$ cat src/rtl/fifo_burst_reader.sv
// Read-side master for the register FIFO: drains entries in bursts of up to
// BURST beats onto a registered valid/ready stream, tagging each burst's final beat.
//
// state | meaning
// ------+---------------------------------------------------------------
// IDLE  | waiting for BURST entries, or for the timer to flush a partial burst
// RUN   | popping the latched burst remainder, one beat per accepted slot
module fifo_burst_reader #(
   parameter int ENTRY_WD = 32,
   parameter int LEN_WD   = 4,
   parameter int BURST    = 4,
   parameter int TIMEOUT  = 15,
   parameter int TO_WD    = 4
) (
   input  logic                clk,
   input  logic                rst,
   input  logic                fifo_empty,
   input  logic [LEN_WD-1:0]   fifo_len,
   input  logic [ENTRY_WD-1:0] fifo_data,
   output logic                fifo_rd,
   output logic                out_valid,
   input  logic                out_ready,
   output logic [ENTRY_WD-1:0] out_data,
   output logic                out_last,
   output logic                busy
);

   typedef enum logic [0:0] {IDLE, RUN} state_t;

   localparam logic [LEN_WD-1:0] BURST_LEN = LEN_WD'(BURST);
   localparam logic [TO_WD-1:0]  TO_VAL    = TO_WD'(TIMEOUT);

   state_t            state, state_nxt;
   logic [TO_WD-1:0]  timer, timer_nxt;
   logic [LEN_WD-1:0] rem, rem_nxt;
   logic              take;
   logic              len_full;
   logic              timed_out;

   always_comb begin
      state_nxt = state;
      timer_nxt = timer;
      rem_nxt   = rem;
      take      = 1'b0;
      len_full  = (fifo_len >= BURST_LEN);
      timed_out = (timer == TO_VAL);
      case (state)
         IDLE: begin
            if (fifo_empty) begin
               timer_nxt = '0;
            end else if (len_full || timed_out) begin
               state_nxt = RUN;
               timer_nxt = '0;
               rem_nxt   = len_full ? BURST_LEN : fifo_len;
            end else begin
               timer_nxt = timer + TO_WD'(1);
            end
         end
         RUN: begin
            // rst gate keeps a mid-burst reset from popping an entry
            take = !rst && !fifo_empty && (rem != '0) && (!out_valid || out_ready);
            if (take) begin
               rem_nxt = rem - LEN_WD'(1);
               if (rem == LEN_WD'(1)) begin
                  state_nxt = IDLE;
               end
            end
         end
         default: begin
            state_nxt = IDLE;
         end
      endcase
   end

   always_ff @(posedge clk) begin
      if (rst) begin
         state     <= IDLE;
         timer     <= '0;
         rem       <= '0;
         out_valid <= 1'b0;
         out_last  <= 1'b0;
         out_data  <= '0;
      end else begin
         state <= state_nxt;
         timer <= timer_nxt;
         rem   <= rem_nxt;
         if (take) begin
            out_data  <= fifo_data;
            out_valid <= 1'b1;
            out_last  <= (rem == LEN_WD'(1));
         end else if (out_valid && out_ready) begin
            out_valid <= 1'b0;
            out_last  <= 1'b0;
         end
      end
   end

   assign fifo_rd = take;
   assign busy    = (state == RUN) || out_valid;

endmodule

$ cat config.mk
export PLATFORM = asap7
export DESIGN_NAME = fifo_burst_reader
export DESIGN_NICKNAME = d
export VERILOG_FILES = /design/src/rtl/fifo_burst_reader.sv
export SDC_FILE = /design/constraint.sdc
export NUM_CORES = 1
export LEC_CHECK = 0
export ABC_AREA = 1
export BUFFER_PORTS_ARGS = -buffer_cell BUFx4_ASAP7_75t_R
export CAP_MARGIN = 20
export CORE_ASPECT_RATIO = 1.4
export CORE_MARGIN = 2.5
export CORE_UTILIZATION = 45
export CORNER = BC
export CTS_BUF_LIST = BUFx8_ASAP7_75t_R
export DETAILED_ROUTE_END_ITERATION = 10
export GPL_TIMING_DRIVEN = 0
export PLACE_DENSITY = 0.71
export SLEW_MARGIN = 20
export SYNTH_ARGS = -nofsm -noshare
export SYNTH_HDL_FRONTEND = slang
export SYNTH_SLANG_ARGS = --single-unit
export TNS_END_PERCENT = 30
$ cat constraint.sdc
# times in ps, capacitances in fF
create_clock -name clk -period 384 [get_ports clk]
set_input_delay 19.2 -clock clk [delete_from_list [all_inputs] [get_ports clk]]
set_output_delay 19.2 -clock clk [all_outputs]
set_load 2 [all_outputs]
==> run metrics, run 1 <==
max incr delay on CP=44 ps; worst-path cell chain=BUFx12f, INVx8, NAND2x2, NOR3x2, NAND2x2, INVx8, BUFx12f, BUFx4; Pins Over Slew Limit=0; DR vias=2207; Post-Synthesis Cells=249; worst slew pin tran=51.5 ps; Crit path depth=8; Root Buffer=BUFx8; Crit Reg-Reg Startpoint=state; Core Area=65.8 sq um; Cell Pwr Density=8660 nW/um^2; CTS tree=done; RSZ-0062 raised after global routing=false; CTS clk-pin slew, worst paths=12 ps; Yosys cell types=29; fin nets=399; FFs w/ async S/R, synth=0%; largest cells by area after synthesis=DFFHQNx1 40%, AOI21x1 14%, INVx1 10%, AO21x1 7.9%, BUFx12f 3.4%; period utilization=63.6%; die height=14.8 um; Buf/Inv on CP=5; routability-driven placement congestion ratio=0.515; Main synth FF type=DFFHQNx1; syn_nets=289; CTS resizes=0; crit end category=output pin; largest net degree at the start of global routing=14; Setup CP Type=register to output pin; DRT iter0 DRCs=29; Yosys reg bits=43; Lkg Pwr=28.4 nW; area grow syn2layout=41.6%; IO Port Bufs=75; Post-Route Utilization=66.8%; Syn. warnings=1; Clock Tree Buf Depth=2; Synth top area share=40.3%; reg-to-reg slack, setup=198 ps; cell family with most CP delay=buffers and inverters; Rel. slew slack=83.9%; Setup-failing EPs final=0; Max H-tree Level=2; status=finished, final reports clean; CTS Sinks=43; R2R cell count=8; antenna cell count=0; share of post-route cells with drive strength above 1=41.4%; vias in the first global route=2326; FP Rows=35; DRT antenna net count=0; first-pass GRT wire length=1130 um; total global-route track usage=4.83%; Hold EP=out_data[14]; die area=178 sq um; critical path startpoint category=register; Inserted Clock Buffers=5; DRC viols=0; Setup TNS=0 ps; clock skew=1.59 ps; worst vdd ir=2.11 mV; Starting Density=47.2%; CP arrival=225 ps; global-route congestion overflow total=0; DR pass1 iterations=2; Worst path slowest cell=DFFHQNx1; CP Max Fanout=10; FMAX=4100 MHz; post-synthesis sequential area ratio=40.3%; drt total wl=673 um; worst reg2reg path endpoint=out_data[11]; worst endpoint required time=365 ps; HPWL after DPL=561 um; Clock Latency Late Sink=36 ps; Avg Cell Area, Syn=0.125 sq um; io pins=76; post-synth top area cell=DFFHQNx1; Mapped Area=31.1 sq um; vias per cell=5.13; hold_sp=fifo_data[14]; Die W=12.0 um; Hold Path Cell Cnt=3; Final Hold Fails=0; max cap viols=0; crit path launch=state; Hold Path Class=primary input to register; fin crit period=244 ps; Wirelength per Cell=1.57 um
-- final cells by class --
cell class                      count  area (sq um)
Sequential cell                    43          12.5
Multi-Input combinational cell    121          13.3
Fill cell                         379          21.8
Buffer                             11          1.82
Clock inverter                      2         0.131
Timing Repair Buffer              103          9.70
Tap cell                           70          2.04
Clock buffer                        6          1.05
Inverter                           74          3.46
-- worst max-delay path by stage --
stage / to
global placement: fifo_rd
CTS: fifo_rd
detailed placement: fifo_rd
finish: fifo_rd
floorplan: out_data[22]
global route: fifo_rd
-- per-layer routing --
metal	part of all wire, %	GRT usage (%)	vias up	routed length [um]
M6	0	0	0	0
M2	37	9.40	1090	250
M1	-	-	980	-
M5	9.1	2.96	0	61
M3	46	9.26	91	309
M4	7.7	2.04	46	52
M7	0	0	-	0
-- worst min-delay path: cells and delay by family --
kind                   cells  cell delay (ps)
buffers and inverters      2               22
AO/OA/AOI/OAI              1                7
-- stage by stage --
step	area (sq um)	power, mW	std cells	hold WS, ps	setup WS [ps]
3_5_place_dp	40.8	0.250	394	39.2	180
3_3_place_gp	40.8	0.249	394	38.8	180
2_1_floorplan	31.1	0.225	249	20.7	208
6_report	44.0	0.381	430	0.498	140
4_1_cts	44.0	0.385	430	0.0000971	139
5_1_grt	44.0	0.392	430	0.0153	130
-- registers in the layout (all words and copies together) (netlist names) --
| register | cells |
|---|---|
| out_data | 32 |
| rem | 4 |
| out_last | 1 |
| state | 1 |
| out_valid | 1 |
| timer | 4 |
-- cell usage after synthesis, types with 2 or more instances --
| cell type | n |
|---|---|
| AND2x2 | 3 |
| AND3x1 | 3 |
| AO21x1 | 28 |
| AO21x2 | 8 |
| AOI21x1 | 38 |
| BUFx12f | 4 |
| BUFx2 | 3 |
| BUFx6f | 3 |
| DFFHQNx1 | 43 |
| INVx1 | 71 |
| INVx8 | 2 |
| NAND2x1 | 8 |
| NAND2x2 | 3 |
| NAND3x1 | 4 |
| NOR2x1 | 6 |
| OA21x2 | 3 |
| OAI21x1 | 6 |
| XNOR2x2 | 2 |
-- cells in the final DEF, fill, tap and decap left out, types with 2 or more instances in the layout --
| master | synthesis | layout |
|---|---|---|
| AND2x2 | 3 | 3 |
| INVx8 | 2 | 2 |
| NAND3x1 | 4 | 4 |
| XNOR2x2 | 2 | 2 |
| BUFx6f | 3 | 3 |
| AOI21x1 | 38 | 38 |
| OAI21x1 | 6 | 6 |
| AND3x1 | 3 | 3 |
| BUFx8 | 0 | 6 |
| INVx2 | 1 | 2 |
| DFFHQNx1 | 43 | 43 |
| AO21x2 | 8 | 8 |
| OA21x2 | 3 | 3 |
| BUFx4 | 0 | 75 |
| INVx1 | 71 | 71 |
| NAND2x2 | 3 | 3 |
| NAND2x1 | 8 | 8 |
| NOR2x1 | 6 | 6 |
| AO21x1 | 28 | 28 |
| BUFx2 | 3 | 31 |
| BUFx12f | 4 | 4 |
-- timing repair --
item,in CTS,in global routing
setup buffers,0,0
hold buffers,28,0
hold endpoints to repair,28,0
-- kinds of logic (layout without fill, tap and decap cells) --
logic type / Yosys count / in the layout / synth area share, %
xor+xnor: 3 / 3 / 1.55
compound gates: 86 / 86 / 29.6
buf+inv: 85 / 196 / 17.0
flops: 43 / 43 / 40.3
simple gates: 32 / 32 / 11.5
-- report_power, final --
group | internal, mW | switching, mW | total, mW
Clock | 0.0729 | 0.0583 | 0.131
Sequential | 0.176 | 0.00315 | 0.179
Combinational | 0.0391 | 0.0313 | 0.0704
(Power assumes the default switching activity.)
==> run 2: changes to the inputs <==
--- a/config.mk
+++ b/config.mk
@@ -15,7 +15,7 @@
 export CTS_BUF_LIST = BUFx8_ASAP7_75t_R
 export DETAILED_ROUTE_END_ITERATION = 10
 export GPL_TIMING_DRIVEN = 0
-export PLACE_DENSITY = 0.71
+export PLACE_DENSITY = 0.74
 export SLEW_MARGIN = 20
 export SYNTH_ARGS = -nofsm -noshare
 export SYNTH_HDL_FRONTEND = slang
==> constraint.sdc (replaced) <==
# times in ps, capacitances in fF
create_clock -name clk -period 210 [get_ports clk]
set_input_delay 10.5 -clock clk [delete_from_list [all_inputs] [get_ports clk]]
set_output_delay 10.5 -clock clk [all_outputs]
set_load 2 [all_outputs]
==> run 2 against run 1 <==
Against the previous run:
- sequential share of layout area down 0.23 points
- clock skew grew 0.58 ps
- setup slack worse by 130 ps
- sequential cell count is the same
- largest power group unchanged
==> run metrics, run 2 (same netlist as run 1, synthesis figures left out) <==
status=finished, final reports clean; Clock Latency Late Sink=36 ps; FMAX=4970 MHz; Wirelength per Cell=1.60 um; Core Area=65.8 sq um; fin nets=406; RSZ-0062 raised after global routing=false; Rel. slew slack=86.2%; Setup-failing EPs final=0; HPWL after DPL=556 um; largest net degree at the start of global routing=13; DR vias=2272; reg-to-reg slack, setup=19 ps; Clock Tree Buf Depth=2; Buf/Inv on CP=3; clock skew=2.16 ps; max incr delay on CP=47 ps; CTS Sinks=43; die height=14.8 um; period utilization=95.9%; DRT iter0 DRCs=54; Inst Count DP=394; cell family with most CP delay=simple AND/OR/NAND/NOR gates; DR pass1 iterations=2; worst vdd ir=3.48 mV; io pins=76; max FFs per register=32; Tot Pwr=0.673 mW; total global-route track usage=4.93%; Root Buffer=BUFx8; Top reg by flops=out_data; Crit Reg-Reg Startpoint=rem[1]; first-pass GRT wire length=1150 um; Hold Path Cell Cnt=4; CP arrival=191 ps; commonest non-fill, non-tap cells in the layout=75 x BUFx4, 73 x INVx1, 43 x DFFHQNx1, 38 x AOI21x1, 35 x BUFx2; FP Rows=35; worst reg2reg path endpoint=out_data[27]; critical path startpoint category=register; drt total wl=700 um; fin crit period=201 ps; antenna cell count=0; Final Hold Fails=0; share of post-route cells with drive strength above 1=42.0%; Starting Density=47.2%; area grow syn2layout=42.7%; CTS tree=done; Hold Path Class=primary input to register; vias per cell=5.20; vias in the first global route=2337; routability-driven placement congestion ratio=0.502; crit end category=output pin; DRC viols=0; Die W=12.0 um; Inserted Clock Buffers=5; largest registers=out_data: 32 flops, rem: 4 flops, timer: 4 flops; commonest non-fill, non-tap cell in the layout=BUFx4; Post-Route Utilization=67.4%; Hold EP=out_data[23]; worst endpoint required time=200 ps; Worst path slowest cell=DFFHQNx1; die area=178 sq um; Max H-tree Level=2; worst slew pin tran=44.3 ps; CP Max Fanout=10; Setup TNS=0 ps; Pins Over Slew Limit=0; cell mode on critical path=NAND2x2; worst-path cell chain=NAND2x1, NOR2x1, NAND2x2, NAND2x2, INVx8, BUFx12f, BUFx4; Setup CP Type=register to output pin; Lkg Pwr=28.7 nW; Finished Layout Cells=437; max cap viols=0; hold_sp=fifo_data[23]; Cell Pwr Density=15200 nW/um^2; R2R cell count=8; Worst Hold Slack=2.52 ps; CTS clk-pin slew, worst paths=13 ps; IO Port Bufs=75; global-route congestion overflow total=0; DRT antenna net count=0
==> run 2: per-layer routing <==
metal / routed length [um] / vias up / GRT usage [%]
M7: 0 / - / 0
M6: 0 / 0 / 0
M5: 68 / 0 / 3.16
M4: 52 / 48 / 1.95
M3: 324 / 95 / 9.56
M2: 256 / 1135 / 9.48
M1: - / 994 / -
==> run 2: final cells by class <==
type	count	area, sq um
sequential	43	12.5
buffer	11	1.79
tap	70	2.04
clock inverter	3	0.146
inverter	74	3.46
multi-input combinational	121	13.3
fill	377	21.5
clock buffer	5	0.875
timing repair buffer	110	10.2
==> run 2: timing repair <==
item	in CTS	in global routing
endpoints found under the hold margin	32	0
hold buffers	32	0
endpoints found under the setup margin	1	1
setup buffers	3	0
resized for setup	0	1
pin swaps	1	1
==> run 2: how the worst max path moves through the flow <==
| stage | start | to | slack (ps) | cells past startpoint |
|---|---|---|---|---|
| after floorplan | state | out_data[22] | 34 | 8 |
| after global placement | state | fifo_rd | 15 | 8 |
| after detailed placement | state | fifo_rd | 16 | 8 |
| after CTS | state | fifo_rd | 7 | 8 |
| after global routing | state | fifo_rd | 0.5 | 8 |
| final | rem[1] | fifo_rd | 9 | 7 |
==> run 2: per-stage QoR <==
| step | setup slack, ps | area, sq um |
|---|---|---|
| CTS | 7.23 | 44.4 |
| detailed placement | 16.3 | 40.8 |
| global placement | 15.3 | 40.8 |
| floorplan | 33.9 | 31.1 |
| finish | 8.70 | 44.4 |
| global route | 0.488 | 44.4 |
==> run 2: worst register-to-register path, delay by kind of cell, from the launching register on <==
family / cells / stage delay (ps)
buf+inv: 2 / 43
compound gates: 2 / 31
simple gates: 4 / 64
flops: 1 / 47
==> run 2: power breakdown <==
part	internal (mW)	total, mW	switching, mW
registers	0.322	0.328	0.00555
clock network	0.112	0.214	0.102
logic	0.0732	0.132	0.0585
total	0.507	0.673	0.166
